[src/rtl/id_token_stat.sv]
// Identifier token statistics: delimits letter+digit+ tokens using id_fsm's hit output,
// queues their lengths in a small FIFO and keeps a saturating token count.
module id_token_stat #(
    parameter int LW    = 6,
    parameter int CW    = 16,
    parameter int DEPTH = 4
) (
    input  logic          clk,
    input  logic          reset,
    input  logic [7:0]    char,
    input  logic          id_hit,
    input  logic          tok_ready,
    output logic          tok_valid,
    output logic [LW-1:0] tok_len,
    output logic [CW-1:0] tok_cnt,
    output logic          ovf
);

    localparam int          AW       = $clog2(DEPTH);
    localparam logic [AW:0] OCC_FULL = (AW + 1)'(DEPTH);
    localparam logic [LW-1:0] LEN_MAX = '1;
    localparam logic [CW-1:0] CNT_MAX = '1;

    // Run tracking state
    logic [7:0]    c_d;
    logic          prev_hit;
    logic          in_run;
    logic [LW-1:0] len;

    logic          is_letter;
    logic          is_digit;
    logic [LW-1:0] len_inc;
    logic [LW-1:0] len_nxt;
    logic          in_run_nxt;
    logic          tok_done;

    // FIFO state
    logic [LW-1:0] mem [DEPTH];
    logic [AW-1:0] wr_ptr;
    logic [AW-1:0] rd_ptr;
    logic [AW:0]   occ;

    logic full;
    logic push;
    logic pop;
    logic drop;

    // c_d and id_hit both describe the char sampled on the previous edge.
    always_comb begin
        is_letter = ((c_d >= 8'h41) && (c_d <= 8'h5a)) ||
                    ((c_d >= 8'h61) && (c_d <= 8'h7a));
        is_digit  = (c_d >= 8'h30) && (c_d <= 8'h39);
    end

    always_comb begin
        len_inc    = (len == LEN_MAX) ? len : len + 1'b1;
        len_nxt    = len;
        in_run_nxt = in_run;
        if (is_letter) begin
            // A letter right after a hit begins a fresh identifier.
            len_nxt    = (!in_run || prev_hit) ? LW'(1) : len_inc;
            in_run_nxt = 1'b1;
        end else if (is_digit) begin
            if (in_run) begin
                len_nxt = len_inc;
            end
        end else begin
            len_nxt    = '0;
            in_run_nxt = 1'b0;
        end
    end

    // Completion uses len before this pair's update.
    assign tok_done = prev_hit && !id_hit && in_run;

    always_ff @(posedge clk) begin
        if (reset) begin
            c_d      <= '0;
            prev_hit <= 1'b0;
            len      <= '0;
            in_run   <= 1'b0;
        end else begin
            c_d      <= char;
            prev_hit <= id_hit;
            len      <= len_nxt;
            in_run   <= in_run_nxt;
        end
    end

    // Output handshake: the head entry transfers on any edge where
    // tok_valid && tok_ready; tok_len is stable while tok_valid && !tok_ready.
    assign tok_valid = (occ != '0);
    assign full      = (occ == OCC_FULL);
    assign pop       = tok_valid && tok_ready;
    assign push      = tok_done && (!full || pop);
    assign drop      = tok_done && full && !pop;
    assign tok_len   = tok_valid ? mem[rd_ptr] : '0;

    always_ff @(posedge clk) begin
        if (reset) begin
            wr_ptr <= '0;
            rd_ptr <= '0;
            occ    <= '0;
        end else begin
            if (push) begin
                wr_ptr <= wr_ptr + 1'b1;
            end
            if (pop) begin
                rd_ptr <= rd_ptr + 1'b1;
            end
            case ({push, pop})
                2'b10:   occ <= occ + 1'b1;
                2'b01:   occ <= occ - 1'b1;
                default: occ <= occ;
            endcase
        end
    end

    always_ff @(posedge clk) begin
        if (push) begin
            mem[wr_ptr] <= len;
        end
    end

    // Dropped tokens still count.
    always_ff @(posedge clk) begin
        if (reset) begin
            tok_cnt <= '0;
            ovf     <= 1'b0;
        end else begin
            if (tok_done && (tok_cnt != CNT_MAX)) begin
                tok_cnt <= tok_cnt + 1'b1;
            end
            if (drop) begin
                ovf <= 1'b1;
            end
        end
    end

endmodule
[config.mk]
export PLATFORM = asap7
export DESIGN_NAME = id_token_stat
export DESIGN_NICKNAME = d
export VERILOG_FILES = /design/src/rtl/id_token_stat.sv
export SDC_FILE = /design/constraint.sdc
export NUM_CORES = 1
export LEC_CHECK = 0
export BUFFER_PORTS_ARGS = -buffer_cell BUFx2_ASAP7_75t_R
export CORE_ASPECT_RATIO = 1.5
export CORE_UTILIZATION = 45
export CORNER = TC
export DETAILED_ROUTE_END_ITERATION = 8
export GPL_ROUTABILITY_DRIVEN = 1
export PLACE_DENSITY = 0.63
export SYNTH_ARGS = -nofsm -noshare
export SYNTH_HDL_FRONTEND = slang
export SYNTH_SLANG_ARGS = --single-unit
export TNS_END_PERCENT = 30
[constraint.sdc]
# times in ps, capacitances in fF
create_clock -name clk -period 320 [get_ports clk]
set_input_delay 48 -clock clk [delete_from_list [all_inputs] [get_ports clk]]
set_output_delay 48 -clock clk [all_outputs]
set_load 0.5 [all_outputs]
; Word level (Yosys, flattened, before mapping)
; Memories as Yosys holds them, arrays and structs flattened. A register that Yosys moved wholly into a read port is not among the register bits.
; Cells that the tools add are included.
[op_classes]
n_addsub = 6
order_cmp = 6
eq_ne = 7
muxes = 13
reduce_logical = 19
[ops]
columns = cell, count
row1 = $mux W6, 6
row2 = $add A16 B1 Y16 const B, 1
row3 = $ge A8 B7 Y1 const B, 2
row4 = $le A8 B7 Y1 const B, 2
row5 = $ne A16 B16 Y1 const B, 1
row6 = $logic_and A1 B1 Y1, 10
row7 = $ge A8 B6 Y1 const B, 1
row8 = $le A8 B6 Y1 const B, 1
row9 = $add A6 B1 Y6 const B, 1
row10 = $eq A6 B6 Y1 const B, 1
row11 = $pmux W3 S2, 1
row12 = $add A2 B1 Y2 const B, 2
row13 = $logic_not A1 Y1, 4
row14 = $mux W1, 4
row15 = $mux W2, 2
row16 = $add A3 B1 Y3 const B, 1
row17 = $eq A3 B3 Y1 const B, 1
row18 = $logic_or A1 B1 Y1, 3
row19 = $ne A3 B3 Y1 const B, 1
row20 = $reduce_bool A3 Y1, 1
row21 = $sub A3 B1 Y3 const B, 1
row22 = $eq A2 B1 Y1 const B, 1
row23 = $eq A2 B2 Y1 const B, 1
row24 = $ne A2 B2 Y1 const B, 1
row25 = $reduce_bool A2 Y1, 1
[totals]
reg_bits = 40
mem_bits_rw = 24
elab_cells = 61
memories = 1
[mem_list]
columns = memory, words, width, read_ports, rd_ports_with_merged_regs, write_ports, line
row1 = mem, 4, 6, 1, 1, 1, 38  ; logic [LW-1:0] mem [DEPTH];

; Longest topological paths before layout
; Gate-level depths: netlist (run 1).
[depth]
word_depth = 6
mapped_depth = 7

; Worst setup path before layout (run 1)
; Ideal clock, no wire load.
[synth_path]
path_type = reg-to-reg
from = reg tok_cnt[3]
to = reg tok_cnt[12]
setup_ps = 20.1
arrival_ps = 259.2
t_required_ps = 299.9
path_slack_ps = 40.7
path_stages_with_launch = 6
path_buffers = 0
period_less_slack_ps = 279.3
cell_sequence = DFFHQNx1 OR5x1 OR3x2 OR4x1 OAI21x1 AND3x2
[synth_between]
elab_chain_cells = 2
elab_cells_between_ends = 3
classes_between = add/sub (1) / eq/ne (1) / reduce/logical (1)
[synth_lines]
columns = element, line
row1 = "start, declared", 15  ; output logic [CW-1:0] tok_cnt,
row2 = "start signal, assigned", 132  ; tok_cnt <= tok_cnt + 1'b1;
row3 = branches (longest 2 deep; another with $add A16 B1 Y16), -
; Parallel ways; which one is timed is not known.
; A chain may end at the register's enable or synchronous reset.

==> metrics.csv, run 1 <==
metric,value,unit
final worst path period share,94.9,%
Max Slew Vio Count,0,
worst path bufs/invs,2,
count of input and output buffers,35,
core area,98.4,um^2
Startpoint Class,flip-flop,
antenna-violating nets left,0,
Final Skew,3.36,ps
routability cong.,0.533,
Via-to-Cell Ratio,5.91,
Clock Tree Root,BUFx4,
R2R Setup Slk,30,ps
overall power,0.000547,W
# rows,45,
# setup viols final,0,
Antenna Cells,0,
Crit path depth,5,
class of the most critical hold timing path,in2reg,
post-layout util,52.6,%
initial cell density of the core,45.6,%
CTS Hold Bufs,0,
CTS tree,done,
post-CTS sizing,0,
Crit Path Category,reg2out,
critical path peak fanout,24,
family with the most delay on the worst path,compound AO/OA/AOI/OAI gates,
synth unique cells,31,
"commonest non-fill, non-tap cells in the layout","66 x DFFHQNx1, 44 x BUFx2, 43 x INVx1, 33 x NAND2x1",
main combinational cell family by area after synthesis,simple AND/OR/NAND/NOR gates,
post-synthesis xor/xnor area fraction,3.96,%
Die ar.,145,um^2
Max-cap violations,0,
CP max stage delay,51,ps
"Req. time, crit path",272,ps
Worst-Margin Slew,106,ps
TritonRoute pass-1 iters,3,
Avg Synthesized Cell Area,0.130,um^2
Crit. End Element,primary output,
simple-gate share of the synthesized area,27.0,%
Leak Pwr,50.7,nW
clock-pin slew on the worst setup and hold paths,21,ps
worst-path cell chain,"BUFx3, NAND2x1, OA211x2, OA21x2, BUFx2",
drt wl/cell,1.49,um
# IOs,36,
Synth Instances,345,
Max-slew headroom,66.8,%
DIE HEIGHT,14.2,um
Max Freq,3290,MHz
min Tclk post-route,304,ps
Overflow after GRT,0,
post-synthesis compound-gate area fraction,18.9,%
clk buf depth,2,
status,"complete, no violations",
clk sinks,66,
Final Hold Vio Count,0,
setup repair after global routing missed its margin,false,
Final nets,404,
share of layout cells above drive strength 1,40.9,%
Die Wd,10.2,um
CTS Buf Count,9,
Routed WL,726,um
area grow syn2layout,15.3,%
post-synthesis sequential area ratio,42.9,%
DRT iter0 DRCs,45,
GR Util All Layers,6.75,%
postcts setup bufs,0,
H-tree levels,3,
first-pass GRT wire length,1220,um
Power Density,10600,mW/mm^2
routed vias,2873,
fraction of the mapped netlist area in adder cells,0,%
worst reg2reg path depth,5,
Yosys Warn Count,1,
arrival time worst endpoint,256,ps
synthesized net count,357,
Setup Total Neg Slack,0,ps
DP Wirelength,558,um
largest net degree at the start of global routing,31,
vias in the first global route,2788,
CP max-delay cell,DFFHQNx1,
post-synthesis sequential element count,66,
WHS Path Cells,2,
cell area after synthesis,44.9,um^2
clock latency on the worst-skew pair,61,ps
Remaining DRCs,0,
Worst VDD drop,2.47,mV
"commonest non-fill, non-tap cell in the layout",DFFHQNx1,
-- final cells by class --
type                    count  area (um^2)
flip-flops and latches     66         19.2
clock buffers              14         1.55
multi-input cells         219         22.4
fillers                   532         46.7
clock inverters             1       0.0729
inverters                  43         1.88
well taps                  90         2.62
repair buffers             53         4.01
-- path summary, 6_finish.rpt --
check                           startpoint           to
worst min-delay path                 reset          ovf
worst max-delay path             flip-flop   tok_len[4]
worst max register to register  tok_cnt[3]  tok_cnt[12]
worst min register to register         ovf          ovf
-- cell families (layout without fill, tap and decap cells) --
| family | after synthesis | after routing |
|---|---|---|
| simple gates | 131 | 131 |
| compound gates | 77 | 77 |
| flops | 66 | 66 |
| buf+inv | 60 | 111 |
| xor+xnor | 11 | 11 |
-- worst register-to-register path: stages (launching register included) --
cell      delay, ps
DFFHQNx1         62
OR5x1            68
OR3x2            50
OR4x1            52
OAI21x1          17
AND3x2           29
-- registers in the layout (all words and copies together), names as in the netlist, named ones only --
register,flops
prev_hit,1
wr_ptr,2
tok_cnt,16
rd_ptr,2
mem,24
len,6
ovf,1
occ,3
c_d,8
in_run,1
-- where the power goes --
group | internal, W | leakage, nW | switching [W]
clock network | 0.0000847 | 1.94 | 0.0000820
logic | 0.0000644 | 34.2 | 0.0000393
registers | 0.000264 | 14.6 | 0.0000124
-- routing by layer --
layer,wire length [um],up-vias,global-route usage [%]
M7,0,-,0
M6,0,0,0
M5,15,0,2.34
M4,52,15,3.30
M3,391,85,14.4
M2,266,1534,12.7
M1,-,1239,-
-- stage by stage --
stage / instance area [um^2] / worst slack, ps / hold slack (ps) / instances
detailed placement: 49.6 / 29.4 / 54.2 / 463
CTS: 51.2 / 13.1 / 2.04 / 478
global route: 51.8 / 2.83 / 8.78 / 486
floorplan: 44.9 / 40.7 / 51.9 / 345
global placement: 49.6 / 31.4 / 53.9 / 463
finish: 51.8 / 16.4 / 11.5 / 486
-- synth_stat cells (all sizes together) --
cell    number  share of area [%]
AND4         2               0.45
NOR2        11                2.1
OAI21        7                1.8
AOI221       1               0.45
INV         43                4.2
OA21        31                7.0
NAND2       33                6.4
AO21        10                1.9
OR3         15                3.0
NAND3        2               0.71
AND2        33                6.7
AOI211       2               0.78
AO221        1               0.32
AO32         1               0.26
AND3        18                3.5
XNOR2       10                3.6
XOR2         1               0.36
AOI21       10                2.6
AND5         3               0.78
OR2          3               0.58
BUF         17                3.1
OR4          8                1.8
OR5          2               0.52
NOR3         1               0.36
OA211       14                3.6
DFFHQN      66                 43
No activity file was read; power rests on OpenSTA's default activity.
==> run 2: changes to the inputs <==
--- a/config.mk
+++ b/config.mk
@@ -6,12 +6,14 @@
 export NUM_CORES = 1
 export LEC_CHECK = 0
 export BUFFER_PORTS_ARGS = -buffer_cell BUFx2_ASAP7_75t_R
+export CELL_PAD_IN_SITES_DETAIL_PLACEMENT = 1
+export CELL_PAD_IN_SITES_GLOBAL_PLACEMENT = 2
 export CORE_ASPECT_RATIO = 1.5
-export CORE_UTILIZATION = 45
+export CORE_UTILIZATION = 39
 export CORNER = TC
 export DETAILED_ROUTE_END_ITERATION = 8
 export GPL_ROUTABILITY_DRIVEN = 1
-export PLACE_DENSITY = 0.63
+export PLACE_DENSITY = 0.79
 export SYNTH_ARGS = -nofsm -noshare
 export SYNTH_HDL_FRONTEND = slang
 export SYNTH_SLANG_ARGS = --single-unit
==> constraint.sdc (replaced) <==
# times in ps, capacitances in fF
create_clock -name clk -period 320 [get_ports clk]
set_input_delay 16 -clock clk [delete_from_list [all_inputs] [get_ports clk]]
set_output_delay 16 -clock clk [all_outputs]
set_load 0.5 [all_outputs]
==> run 2 against run 1 <==
Final cell count up 4.1%. Count of clock-buffer cells in the layout rose by 1. Critical path depth did not move. Sequential share of layout area shrank 0.81 points. Clock skew is 0.18 ps higher. Power is 0.97% higher. Clock power about the same. Sequential power hardly changed. Highest routed layer unchanged.
==> metrics.csv, run 2 (same netlist as run 1, synthesis figures left out) <==
metric,value,unit
vias in the first global route,3127,
Fillers,756,
routed vias,2928,
Largest register FFs,24,
final worst path period share,90.5,%
family with the most delay on the worst path,simple AND/OR/NAND/NOR gates,
hold_sp,char[1],
DP Wirelength,613,um
GR Util All Layers,6.65,%
Max-slew headroom,65.7,%
setup repair after global routing missed its margin,false,
Setup Total Neg Slack,0,ps
CP startpoint,tok_cnt[3],
initial cell density of the core,39.8,%
Remaining DRCs,0,
postcts setup bufs,0,
CTS Buf Count,9,
worst reg2reg path startpoint,tok_cnt[3],
placed cell area,49.7,um^2
CP max stage delay,67,ps
clk sinks,66,
Antenna Cells,0,
"commonest non-fill, non-tap cells in the layout","66 x DFFHQNx1, 59 x BUFx2, 43 x INVx1, 33 x NAND2x1",
Top Registers,"mem (24), tok_cnt (16), c_d (8)",
Top reg by flops,mem,
Die Wd,10.8,um
drt wl/cell,1.59,um
DR WL M3,441,um
Final Hold Vio Count,0,
# setup viols final,0,
# rows,48,
CTS Hold Bufs,21,
core area,113,um^2
min Tclk post-route,289,ps
CP max-delay cell,OR5x1,
worst path bufs/invs,0,
arrival time worst endpoint,338,ps
Final Skew,3.53,ps
Via-to-Cell Ratio,5.79,
Overflow after GRT,0,
routability cong.,0.522,
Max-cap violations,0,
Crit. End Element,flip-flop,
Startpoint Class,flip-flop,
Max Freq,3450,MHz
share of layout cells above drive strength 1,42.9,%
# IOs,36,
Post-Place Setup Slack,29.1,ps
Leak Pwr,51.6,nW
Final Cell Area,52.9,um^2
clock-pin slew on the worst setup and hold paths,21,ps
WL M4,41,um
DIE HEIGHT,15.1,um
H-tree levels,3,
Final nets,417,
count of input and output buffers,35,
clock latency on the worst-skew pair,61,ps
Setup WS post-layout,30.5,ps
largest net degree at the start of global routing,32,
Worst VDD drop,2.85,mV
Power Density,10400,mW/mm^2
status,"complete, no violations",
worst-path cell chain,"OR5x1, OR3x2, OR4x1, OAI21x1, AND3x2",
Worst-Margin Slew,110,ps
overall power,0.000553,W
Die ar.,163,um^2
first-pass GRT wire length,1380,um
Max Slew Vio Count,0,
antenna-violating nets left,0,
final cell count without fillers,506,
CTS tree,done,
DRT iter0 DRCs,52,
Clock Tree Root,BUFx4,
post-CTS sizing,0,
Crit Path Category,reg2reg,
class of the most critical hold timing path,in2reg,
clk buf depth,2,
area grow syn2layout,17.9,%
Routed WL,803,um
"commonest non-fill, non-tap cell in the layout",DFFHQNx1,
M2 WL,292,um
TritonRoute pass-1 iters,2,
Placed Cells,469,
"Req. time, crit path",369,ps
critical path peak fanout,6,
## run 2: through the flow
| step | utilization [%] | hold WS, ps |
|---|---|---|
| 5_1_grt | 47.0 | 1.94 |
| 2_1_floorplan | - | 22.0 |
| 3_3_place_gp | 44.1 | 38.6 |
| 4_1_cts | 47.0 | 3.95 |
| 6_report | 47.0 | 6.14 |
| 3_5_place_dp | 44.1 | 38.9 |
## run 2: cell type report
cell class / instances / area, um^2 / share of cell area, %
well taps: 96 / 2.80 / 5.29
repair buffers: 66 / 4.96 / 9.37
flip-flops and latches: 66 / 19.2 / 36.4
inverters: 43 / 1.88 / 3.55
multi-input cells: 219 / 22.4 / 42.3
clock buffers: 15 / 1.57 / 2.98
clock inverters: 1 / 0.0729 / 0.138
## run 2: power breakdown
| group | leakage (nW) | switching (W) | total, W | internal, W |
|---|---|---|---|---|
| sequential | 14.6 | 0.0000125 | 0.000277 | 0.000264 |
| combinational | 35.1 | 0.0000405 | 0.000107 | 0.0000664 |
| clock | 1.94 | 0.0000837 | 0.000169 | 0.0000851 |
| total | 51.6 | 0.000137 | 0.000553 | 0.000416 |
## run 2: worst reg2reg max path: stages, from the launching register on
cell and delay (ps):
DFFHQNx1 61, OR5x1 67, OR3x2 50, OR4x1 53
OAI21x1 17, AND3x2 29
## run 2: worst paths after layout
path / cells after the start / slack, ps / endpoint
worst max-delay path: 5 / 31 / tok_cnt[12]
worst min-delay path: 4 / 6 / c_d[1]
worst max register to register: 5 / 31 / tok_cnt[12]
worst min register to register: 1 / 53 / ovf
## run 2: per-layer routing
metal	up-vias	share of wire, %	GRT usage [%]
M1	1266	-	-
M2	1570	36	12.1
M3	69	55	14.9
M4	23	5.1	2.04
M5	0	3.5	3.00
M6	0	0	0
M7	-	0	0
==> run 3: changes to the inputs <==
--- a/config.mk
+++ b/config.mk
@@ -5,6 +5,7 @@
 export SDC_FILE = /design/constraint.sdc
 export NUM_CORES = 1
 export LEC_CHECK = 0
+export ABC_AREA = 1
 export BUFFER_PORTS_ARGS = -buffer_cell BUFx2_ASAP7_75t_R
 export CELL_PAD_IN_SITES_DETAIL_PLACEMENT = 1
 export CELL_PAD_IN_SITES_GLOBAL_PLACEMENT = 2
==> run 3 against run 2 <==
Routed wire length rose by 12%. First-iteration DRC count increased by 13%. Count of clock-buffer cells in the layout shrank 2. Register-to-register slack gained 4 ps. Clock power about the same. Critical path type unchanged. Synthesized cell count grew 12%.
==> metrics.csv, run 3 <==
metric,value,unit
drt wl/cell,1.64,um
initial cell density of the core,40.0,%
Antenna Cells,0,
placed cell area,53.9,um^2
Avg Synthesized Cell Area,0.127,um^2
largest net degree at the start of global routing,19,
Synth Instances,386,
class of the most critical hold timing path,in2reg,
share of layout cells above drive strength 1,32.2,%
"commonest non-fill, non-tap cell in the layout",DFFHQNx1,
routability cong.,0.531,
"top cells by area, synth","DFFHQNx1 39%, NAND2x1 11%, AOI21x1 6.7%",
most common library cells after synthesis,"66 x DFFHQNx1, 64 x NAND2x1, 49 x INVx1",
synthesized net count,398,
Crit Path Category,reg2reg,
clock-pin slew on the worst setup and hold paths,22,ps
worst reg2reg path startpoint,occ[0],
Via-to-Cell Ratio,5.71,
post-synthesis async set-or-reset flop share,0,%
DP Wirelength,681,um
Power Density,8600,mW/mm^2
CP startpoint,occ[0],
Routed WL,899,um
Crit. End Element,flip-flop,
Max-slew headroom,57.3,%
post-synthesis sequential element count,66,
antenna-violating nets left,0,
Startpoint Class,flip-flop,
core area,122,um^2
Final Hold Vio Count,0,
Leak Pwr,52.3,nW
Final Cell Area,56.9,um^2
"commonest non-fill, non-tap cells in the layout","66 x DFFHQNx1, 64 x NAND2x1, 53 x BUFx2, 49 x INVx1, 32 x OA21x2",
routed vias,3126,
Largest register FFs,24,
Hold WS,3.82,ps
min Tclk post-route,285,ps
Final nets,456,
area grow syn2layout,16.2,%
clk sinks,66,
critical path peak fanout,12,
Max-cap violations,0,
count of input and output buffers,35,
Remaining DRCs,0,
# IOs,36,
H-tree levels,3,
CTS Buf Count,9,
TritonRoute pass-1 iters,2,
Yosys Warn Count,1,
Worst-Margin Slew,137,ps
final cell count without fillers,547,
Yosys top cell by area,DFFHQNx1,
Setup Total Neg Slack,0,ps
CTS tree,done,
"Req. time, crit path",369,ps
most numerous cell in the Yosys netlist,DFFHQNx1,
cell area after synthesis,48.9,um^2
vias in the first global route,3289,
Clock Tree Root,BUFx4,
# setup viols final,0,
Placed Cells,515,
arrival time worst endpoint,334,ps
overall power,0.000489,W
Top reg by flops,mem,
hold_sp,reset,
Max Slew Vio Count,0,
DRT iter0 DRCs,59,
Worst VDD drop,2.00,mV
clock latency on the worst-skew pair,62,ps
setup repair after global routing missed its margin,false,
first-pass GRT wire length,1500,um
Top Registers,"mem (24), tok_cnt (16), c_d (8)",
post-synthesis sequential area ratio,39.3,%
status,"complete, no violations",
GR Util All Layers,6.81,%
final worst path period share,89.1,%
Synth Flop Type,DFFHQNx1,
Final Skew,3.92,ps
clk buf depth,2,
Die Wd,11.1,um
# rows,50,
Die ar.,175,um^2
DIE HEIGHT,15.7,um
Overflow after GRT,0,
Yosys top cell area share,39.3,%
synth unique cells,28,
post-CTS sizing,0,
Max Freq,3510,MHz
-- run 3: cell types whose count changed after synthesis, moves of 8 or more --
cell,before,now
AND2x2,31,13
AND3x1,17,5
AO21x1,10,30
AOI21x1,10,28
BUFx2,15,6
NAND2x1,33,64
NOR2x1,11,31
OA211x2,14,0
XNOR2x2,9,1
XOR2x2,1,12
-- run 3: final timing paths --
path | endpoint | slack, ps | cells past startpoint
setup / recovery | mem[2][0] | 35 | 6
hold / removal | tok_cnt[1] | 4 | 3
setup reg to reg | mem[2][0] | 35 | 6
hold reg to reg | tok_cnt[14] | 59 | 1
-- run 3: cell families after synthesis --
| kind of cell | after synthesis | share of synthesized area [%] |
|---|---|---|
| compound gates | 104 | 22.0 |
| xor+xnor | 13 | 4.26 |
| buf+inv | 63 | 6.82 |
| flops | 66 | 39.3 |
| simple gates | 140 | 27.6 |
-- run 3: routing by layer --
layer	track usage [%]	share of wire (%)	vias to the layer above	routed length [um]
M1	-	-	1343	-
M2	11.9	34	1695	308
M3	15.9	58	62	518
M4	2.13	4.4	26	40
M5	2.73	3.4	0	31
M6	0	0	0	0
M7	0	0	-	0
-- run 3: what timing repair did --
item / in CTS / in global routing
setup buffers: 0 / 0
setup endpoints to repair: 0 / 0
hold endpoints to repair: 9 / 0
hold buffers: 18 / 0
-- run 3: worst max-delay path, cell delays in order (launching register included) --
cell and delay (ps):
DFFHQNx1 69, NAND2x2 30, OR3x1 31, NAND2x2 22, OR3x1 68, NAND2x1 25, OA21x2 24
-- run 3: where the power goes --
part	internal (W)	switching [W]	total, W
clock	0.0000891	0.0000833	0.000172
sequential	0.000256	0.00000638	0.000263
combinational	0.0000295	0.0000242	0.0000537
total	0.000375	0.000114	0.000489
-- run 3: cell type report --
cell class,count,area (um^2)
repair buffers,59,4.45
well taps,100,2.92
fillers,840,65.6
multi-input cells,257,26.4
flip-flops and latches,66,19.2
inverters,51,2.26
clock buffers,13,1.56
clock inverters,1,0.0729
-- run 3: through the flow --
step	setup WS (ps)	utilization [%]
2_1_floorplan	44.8	-
4_1_cts	33.4	46.4
6_report	34.9	46.4
3_5_place_dp	33.7	44.0
3_3_place_gp	39.1	44.0
5_1_grt	23.1	46.4
